## src/rtl/pass_enroll.sv

```systemverilog
// Password enrollment controller: takes a new 4-digit BCD code, asks for it
// a second time, and on a match commits it to pass_out for the checker.
// The 7-segment digits show entry progress with the same glyphs as the checker.
//
// state   | meaning
// --------+------------------------------------------------------------
// LOCKED  | idle, waiting for an unlock pulse from the checker
// ENTER   | collecting the first copy of the new code
// CONFIRM | collecting the second copy for comparison
// DONE    | code committed, " SEt" shown until the next press
// FAILED  | copies differed, " Err" shown until the next press
module pass_enroll #(
  parameter logic [15:0] DEFAULT_PASS = 16'h1234,
  parameter int          TIMEOUT      = 250_000_000
) (
  input  logic        clk,
  input  logic        rst,
  input  logic [3:0]  digit,
  input  logic        load,
  input  logic        unlock,
  output logic [15:0] pass_out,
  output logic        pass_valid,
  output logic        busy,
  output logic [0:6]  HEX0,
  output logic [0:6]  HEX1,
  output logic [0:6]  HEX2,
  output logic [0:6]  HEX3
);

  localparam int            TW     = (TIMEOUT > 2) ? $clog2(TIMEOUT) : 1;
  localparam logic [TW-1:0] T_LAST = TW'(TIMEOUT - 1);

  // Active-high abcdefg patterns; bit 0 of a [0:6] vector is segment a.
  localparam logic [0:6] G_BLANK = 7'b0000000;
  localparam logic [0:6] G_DASH  = 7'b0000001;
  localparam logic [0:6] G_S     = 7'b1011011;
  localparam logic [0:6] G_E     = 7'b1001111;
  localparam logic [0:6] G_T     = 7'b0001111;
  localparam logic [0:6] G_R     = 7'b0000101;

  typedef enum logic [2:0] {
    LOCKED,
    ENTER,
    CONFIRM,
    DONE,
    FAILED
  } state_t;

  state_t       state;
  logic [15:0]  new_code;
  // Only the three oldest confirm digits need storing; the fourth is
  // compared straight from the switches on the final press.
  logic [11:0]  conf_code;
  logic [1:0]   cnt;
  logic [TW-1:0] timer;
  logic         load_q;
  logic [0:6]   seg0, seg1, seg2, seg3;

  logic press;
  logic valid_press;

  assign press       = load && !load_q;
  assign valid_press = press && (digit <= 4'd9);

  assign HEX0 = ~seg0;
  assign HEX1 = ~seg1;
  assign HEX2 = ~seg2;
  assign HEX3 = ~seg3;

  function automatic logic [0:6] glyph(input logic [3:0] d);
    case (d)
      4'd0:    glyph = 7'b1111110;
      4'd1:    glyph = 7'b0110000;
      4'd2:    glyph = 7'b1101101;
      4'd3:    glyph = 7'b1111001;
      4'd4:    glyph = 7'b0110011;
      4'd5:    glyph = 7'b1011011;
      4'd6:    glyph = 7'b1011111;
      4'd7:    glyph = 7'b1110000;
      4'd8:    glyph = 7'b1111111;
      4'd9:    glyph = 7'b1111011;
      default: glyph = G_BLANK;
    endcase
  endfunction

  // Enrollment sequencer: press edge detect, entry timer, code capture and display.
  always_ff @(posedge clk) begin
    if (rst) begin
      state      <= LOCKED;
      pass_out   <= DEFAULT_PASS;
      pass_valid <= 1'b0;
      busy       <= 1'b0;
      new_code   <= '0;
      conf_code  <= '0;
      cnt        <= '0;
      timer      <= '0;
      load_q     <= 1'b0;
      seg0       <= G_BLANK;
      seg1       <= G_BLANK;
      seg2       <= G_BLANK;
      seg3       <= G_BLANK;
    end else begin
      load_q     <= load;
      pass_valid <= 1'b0;
      case (state)
        LOCKED: begin
          // A press arriving with unlock only opens entry; it is not a digit.
          if (unlock) begin
            state <= ENTER;
            busy  <= 1'b1;
            cnt   <= '0;
            timer <= '0;
            seg0  <= G_BLANK;
            seg1  <= G_BLANK;
            seg2  <= G_BLANK;
            seg3  <= G_BLANK;
          end
        end
        ENTER, CONFIRM: begin
          // A valid press beats timer expiry in the same cycle.
          if (valid_press) begin
            timer <= '0;
            seg3  <= seg2;
            seg2  <= seg1;
            seg1  <= seg0;
            seg0  <= glyph(digit);
            cnt   <= cnt + 2'd1;
            if (state == ENTER) begin
              new_code <= {new_code[11:0], digit};
              if (cnt == 2'd3) begin
                state <= CONFIRM;
                cnt   <= '0;
                seg0  <= G_DASH;
                seg1  <= G_DASH;
                seg2  <= G_DASH;
                seg3  <= G_DASH;
              end
            end else begin
              conf_code <= {conf_code[7:0], digit};
              if (cnt == 2'd3) begin
                cnt  <= '0;
                busy <= 1'b0;
                seg3 <= G_BLANK;
                if ({conf_code, digit} == new_code) begin
                  state      <= DONE;
                  pass_out   <= new_code;
                  pass_valid <= 1'b1;
                  seg2       <= G_S;
                  seg1       <= G_E;
                  seg0       <= G_T;
                end else begin
                  state <= FAILED;
                  seg2  <= G_E;
                  seg1  <= G_R;
                  seg0  <= G_R;
                end
              end
            end
          end else if (timer == T_LAST) begin
            state <= LOCKED;
            busy  <= 1'b0;
            cnt   <= '0;
            timer <= '0;
            seg0  <= G_BLANK;
            seg1  <= G_BLANK;
            seg2  <= G_BLANK;
            seg3  <= G_BLANK;
          end else begin
            timer <= timer + TW'(1);
          end
        end
        DONE, FAILED: begin
          // Any press acknowledges the result, whatever the switches show.
          if (press) begin
            state <= LOCKED;
            seg0  <= G_BLANK;
            seg1  <= G_BLANK;
            seg2  <= G_BLANK;
            seg3  <= G_BLANK;
          end
        end
        default: begin
          state <= LOCKED;
          busy  <= 1'b0;
        end
      endcase
    end
  end

endmodule

```

## config.mk

```make
export PLATFORM = ihp-sg13g2
export DESIGN_NAME = pass_enroll
export DESIGN_NICKNAME = d
export VERILOG_FILES = /design/src/rtl/pass_enroll.sv
export SDC_FILE = /design/constraint.sdc
export NUM_CORES = 1
export LEC_CHECK = 0
export BUFFER_PORTS_ARGS = -buffer_cell sg13g2_buf_2
export CAP_MARGIN = 10
export CORE_MARGIN = 25
export CORE_UTILIZATION = 60
export DETAILED_ROUTE_END_ITERATION = 16
export PLACE_DENSITY = 0.83
export SLEW_MARGIN = 20
export SYNTH_ARGS = -nofsm -noshare
export SYNTH_HDL_FRONTEND = slang
export SYNTH_SLANG_ARGS = --single-unit
```

## constraint.sdc

```tcl
create_clock -name clk -period 2.3 [get_ports clk]
set_clock_uncertainty 0.05 [all_clocks]
set_input_delay 0.345 -clock clk [delete_from_list [all_inputs] [get_ports clk]]
set_output_delay 0.345 -clock clk [all_outputs]
set_load 0.05 [all_outputs]
```

==> summary.txt, run 1 <==
Outcome
  – Status: finished with violations
  – Violated checks: fanout limit

Place
  – PortBufs: 53
  – Placed wire-length estimate: 14100 um
  – Routability Congestion: 0.499
  – Setup WS pre-CTS: 253 ps
  – Dpl cells: 766

Floorplanning
  – Well Taps: 0
  – FP Rows: 34
  – Initial Utilization: 0.615
  – Die X: 181 um
  – Core Footprint: 16800 um^2
  – Die ar.: 32800 um^2
  – Top Ports: 54
  – Die height: 181 um

Worst setup path
  – Startpoint types: flip-flop
  – Worst setup EP type: flip-flop
  – R2R Setup Slk: 410 ps
  – Crit path to: pass_out[7]
  – R2r worst-path depth: 7
  – RR Endpoint: pass_out[7]
  – Worst-path fanout max: 8
  – RR Startpoint: new_code[1]
  – Worst EP required: 2460 ps
  – Setup crit start: new_code[1]
  – Crit Path Class: reg2reg
  – Critical path arrival: 2050 ps

Cells and area
  – Non-filler cells, final: 787
  – Synth-to-layout area growth: 12.3%
  – Final Core Density: 0.690
  – Nets: 793
  – Diode count: 0
  – Most frequent cells in the layout: 108 x dfrbpq_1, 108 x tiehi, 104 x nand2_1, 54 x buf_2, 49 x nor2_1
  – Share of cells above drive strength 1: 0.147

Yosys
  – Mean Syn Cell Area: 16.9 um^2
  – Seq/Total Area, Yosys: 0.513
  – Synth top area cells: dfrbpq_1 51%, nand2_1 7.3%, xor2_1 4.9%, a21oi_1 3.6%, nor2_1 3.4%
  – Syn Std Cell Area: 10300 um^2
  – Largest area contributor in the netlist: dfrbpq_1
  – Yosys warnings: 1
  – Number of distinct library cells after synthesis: 38
  – Post-synthesis cell count: 609
  – Share of the synthesized area in the top cell type: 0.513
  – Most used flip-flop cell after synthesis: dfrbpq_1
  – Seq cells post-synth: 108

Route
  – Residual DRC: 0
  – Vias post-DR: 4506
  – Vias per cell: 5.73
  – Drt total wl: 17900 um
  – Drt pass-1 iters: 4
  – Remaining antenna violation count: 0
  – Iter 0 DRT Violations: 284
  – Wire per inst: 22.8 um

Global route
  – Global-route wire length before repair: 29200 um
  – Grt ovf: 0
  – Antenna violations before repair: 0
  – Tot GR Track Use: 0.0753
  – Largest net degree at the start of global routing: 17
  – Vias in the first global route: 4521

Timing
  – Post-route clock period utilization: 0.822
  – RSZ-0062 raised after global routing: no
  – Worst Slack Setup Final: 410 ps
  – Setup-failing EPs final: 0
  – Setup TNS: 0 ps
  – Period minus WS final: 1890 ps
  – Final slew viol count: 0
  – Worst slew pin tran: 375 ps
  – Hold Violations, Final: 0
  – Pins over their fanout limit: 1
  – Slew headroom: 0.850
  – Fmax: 0.529 GHz

Clock network
  – Setup bufs post-CTS: 0
  – Deepest level of the CTS H-tree: 4
  – Cts repair resizes: 0
  – TritonCTS Sinks: 108
  – Root Buffer: buf_4
  – Clock Pin Slew Worst Setup and Hold Paths: 40 ps
  – Clk buf depth: 2
  – Cts hold-fix bufs: 0
  – Worst-skew pair later-pin latency: 340 ps
  – CTS tree: built
  – CTS Buf Count: 17

Job
  – Maxcap violations: 0

Min path
  – Startpoint of the worst hold path: rst
  – Worst hold path type: in2reg

Pwr
  – Leakage: 373 nW
  – Design Power: 3.77 mW
  – Maximum VDD drop: 5000 uV
  – Pwr per Cell Area: 326 nW/um^2
[how the worst min path moves through the flow]
stage	end	slack, ps	cells after the start
after CTS	timer[19]	80	2
after floorplan	timer[22]	230	2
after detailed placement	timer[22]	250	2
after global routing	timer[19]	80	2
after global placement	seg3[2]	240	2
final	timer[19]	100	2
[Yosys cell counts (all sizes together) (14+ instances only)]
cell / n
nand2: 120
a221oi: 15
a22oi: 15
a21oi: 51
nor2: 61
dfrbpq: 108
xor2: 35
inv: 41
o21ai: 14
and2: 14
nand3: 15
buf: 47
[registers in the layout, summed over array words and instances (netlist names)]
register,count
seg1,7
cnt,2
pass_out,16
seg3,7
timer,28
seg0,7
conf_code,12
pass_valid,1
seg2,7
busy,1
load_q,1
state,3
new_code,16
[power by group]
part | switching, mW | internal (mW)
Sequential | 0.0119 | 2.55
Combinational | 0.173 | 0.0706
Clock | 0.432 | 0.530
Total | 0.618 | 3.15
[area by class of cell]
cell class                      count  area [um^2]
Sequential cell                   108         5290
Fill cell                         833         5200
Multi-Input combinational cell    412         4070
Timing Repair Buffer               97          802
Tie cell                          108          784
Clock buffer                       17          392
Inverter                           41          223
Clock inverter                      4         21.8
[per-stage QoR]
stage / hold WS, ps / cell area, um^2
6_report: 102 / 11600
5_1_grt: 80.6 / 11600
4_1_cts: 84.7 / 11600
3_5_place_dp: 249 / 11200
3_3_place_gp: 241 / 11200
2_1_floorplan: 226 / 11100
[kinds of logic (layout without fill, tap and decap cells)]
group	Yosys count	count (layout)	synth area share
AOI/OAI and AO/OA	102	102	0.108
xor gates and xnor gates	40	40	0.0563
buffers and inverters	88	159	0.0918
DFF	108	108	0.513
muxes	2	2	0.00352
other	1	108	0.000704
and+or+nand+nor	268	268	0.226
[critical path, cell delays in order, from the launching register on]
cell      delay (ps)
dfrbpq_1         240
xor2_1           140
nor4_2           170
nand4_1          320
nor3_2           390
buf_1            280
nand2_1           90
a21oi_1           80
[layer usage]
layer	up-vias	wire, um	share of wire	global-route usage
Metal4	0	720	0.040	0.000940
Metal5	-	0	0	0
Metal3	131	7300	0.41	0.107
Metal2	2037	9890	0.55	0.204
Metal1	2338	-	-	-
No activity file was read; power rests on OpenSTA's default activity.
==> run 2, diff against run 1 <==
CORE_UTILIZATION = 59   (was 60)
PLACE_DENSITY = 0.82   (was 0.83)
clock period = 1.85 ns   (was 2.3 ns; I/O delays follow)
==> run 2 against run 1 <==
  * The run still ends with fanout limit unresolved
  * Via count shrank 1.4%
  * Maximum frequency grew 17%
  * Register-to-register slack lost 180 ps
  * Hold slack lost 27 ps
  * Power grew 25%
  * Sequential share of layout area shrank 0.16 points
  * Critical path type unchanged
  * Critical endpoint is now seg2[5]
  * Largest power group unchanged
==> summary.txt, run 2 (same netlist as run 1, synthesis figures left out) <==
Floorplanning
  – Die height: 182 um
  – Top Ports: 54
  – Die X: 182 um
  – FP Rows: 34
  – Die ar.: 33200 um^2
  – Core Footprint: 16900 um^2
  – Well Taps: 0
  – Initial Utilization: 0.610

Global route
  – Antenna violations before repair: 0
  – Tot GR Track Use: 0.0728
  – Global-route wire length before repair: 28500 um
  – Grt ovf: 0
  – Largest net degree at the start of global routing: 17
  – Vias in the first global route: 4484

Clock network
  – Root Buffer: buf_4
  – Setup bufs post-CTS: 0
  – CTS Buf Count: 17
  – Clk buf depth: 2
  – TritonCTS Sinks: 108
  – Worst-skew pair later-pin latency: 340 ps
  – Clock Pin Slew Worst Setup and Hold Paths: 40 ps
  – Cts hold-fix bufs: 0
  – Cts repair resizes: 0
  – CTS tree: built
  – Deepest level of the CTS H-tree: 4

Outcome
  – Status: finished with violations
  – Violated checks: fanout limit

Route
  – Iter 0 DRT Violations: 225
  – Remaining antenna violation count: 0
  – Metal3 wire length: 7100 um
  – Metal4 wire length: 592 um
  – Residual DRC: 0
  – Routed Metal2 length: 9780 um
  – Vias per cell: 5.61
  – Drt total wl: 17500 um
  – Drt pass-1 iters: 6
  – Wire per inst: 22.1 um
  – Vias post-DR: 4441

Worst setup path
  – Worst-path fanout max: 7
  – Startpoint types: flip-flop
  – Worst setup EP type: flip-flop
  – Crit Path Class: reg2reg
  – Critical path arrival: 1780 ps
  – Worst EP required: 2020 ps

Cells and area
  – Biggest register: timer
  – Max FFs per register: 28
  – Top flop regs: timer: 28 flops, new_code: 16 flops, pass_out: 16 flops
  – Post-Layout Inst Area: 11600 um^2
  – Non-filler cells, final: 792
  – Synth-to-layout area growth: 12.7%
  – Most frequent cells in the layout: 108 x dfrbpq_1, 108 x tiehi, 104 x nand2_1, 57 x buf_2, 49 x nor2_1
  – Share of cells above drive strength 1: 0.150
  – Layout fillers: 811
  – Nets: 798
  – Diode count: 0

Place
  – PortBufs: 53
  – Placed wire-length estimate: 13900 um
  – Placed cell area: 11200 um^2
  – Dpl cells: 771
  – Routability Congestion: 0.531

Pwr
  – Reg power frac: 0.678
  – Leakage: 384 nW
  – Maximum VDD drop: 6220 uV
  – Clk network pwr share: 0.257
  – Psw: 0.777 mW
  – Combinational share of power: 0.064
  – Pwr per Cell Area: 404 nW/um^2
  – Net Sw Frac: 0.165
  – Total internal power: 3.92 mW

Timing
  – Pins over their fanout limit: 1
  – Post-route clock period utilization: 0.873
  – Slew headroom: 0.850
  – RSZ-0062 raised after global routing: no
  – Hold Violations, Final: 0
  – Worst slew pin tran: 377 ps
  – Final slew viol count: 0
  – Setup TNS: 0 ps
  – Period minus WS final: 1620 ps
  – Fmax: 0.619 GHz
  – Setup-failing EPs final: 0
  – Smallest hold slack: 75.4 ps

Job
  – Maxcap violations: 0

Min path
  – Worst hold path type: in2reg
## run 2: cell count changes in the layout (fill, tap and decap cells not counted), sizes merged
cell / previous run / this run
buf: 114 / 119
## run 2: worst paths after layout
kind / startpoint / end / slack (ps) / cells past startpoint
max: timer[2] / seg2[5] / 230 / 7
min: load / load_q / 80 / 2
max reg2reg: timer[2] / seg2[5] / 230 / 7
min reg2reg: timer[22] / timer[22] / 260 / 2
## run 2: cell type report
class | instances | area, um^2 | share of cell area
Tie cell | 108 | 784 | 0.0674
Sequential cell | 108 | 5290 | 0.455
Clock inverter | 4 | 21.8 | 0.00187
Clock buffer | 17 | 392 | 0.0337
Timing Repair Buffer | 102 | 844 | 0.0726
Inverter | 41 | 223 | 0.0192
Multi-Input combinational cell | 412 | 4070 | 0.350
## run 2: metrics by stage
| stage | util | setup WS, ps | total power [mW] |
|---|---|---|---|
| 2_1_floorplan | - | 468 | 3.51 |
| 3_3_place_gp | 0.663 | 253 | 3.51 |
| 3_5_place_dp | 0.663 | 192 | 3.52 |
| 4_1_cts | 0.688 | 264 | 4.72 |
| 5_1_grt | 0.688 | 68.5 | 4.85 |
| 6_report | 0.688 | 235 | 4.70 |
## run 2: per-layer routing
| layer | global-route usage | up-vias | part of all wire |
|---|---|---|---|
| Metal4 | 0 | 0 | 0.034 |
| Metal5 | 0 | - | 0 |
| Metal2 | 0.197 | 1976 | 0.56 |
| Metal1 | - | 2354 | - |
| Metal3 | 0.105 | 111 | 0.41 |
## run 2: worst max-delay path, stage by stage, from the launching register on
cell	delay, ps
dfrbpq_1	220
nand3_1	170
or3_1	200
nor4_2	190
o21ai_1	270
buf_1	160
a221oi_1	180
nor2_1	70
## run 2: power by group through the flow
stage	clock (mW)	combinational, mW	sequential, mW
4_1_cts	1.24	0.297	3.19
2_1_floorplan	0	0.288	3.22
3_5_place_dp	0	0.295	3.22
6_report	1.21	0.303	3.19
5_1_grt	1.32	0.338	3.19
3_3_place_gp	0	0.285	3.22
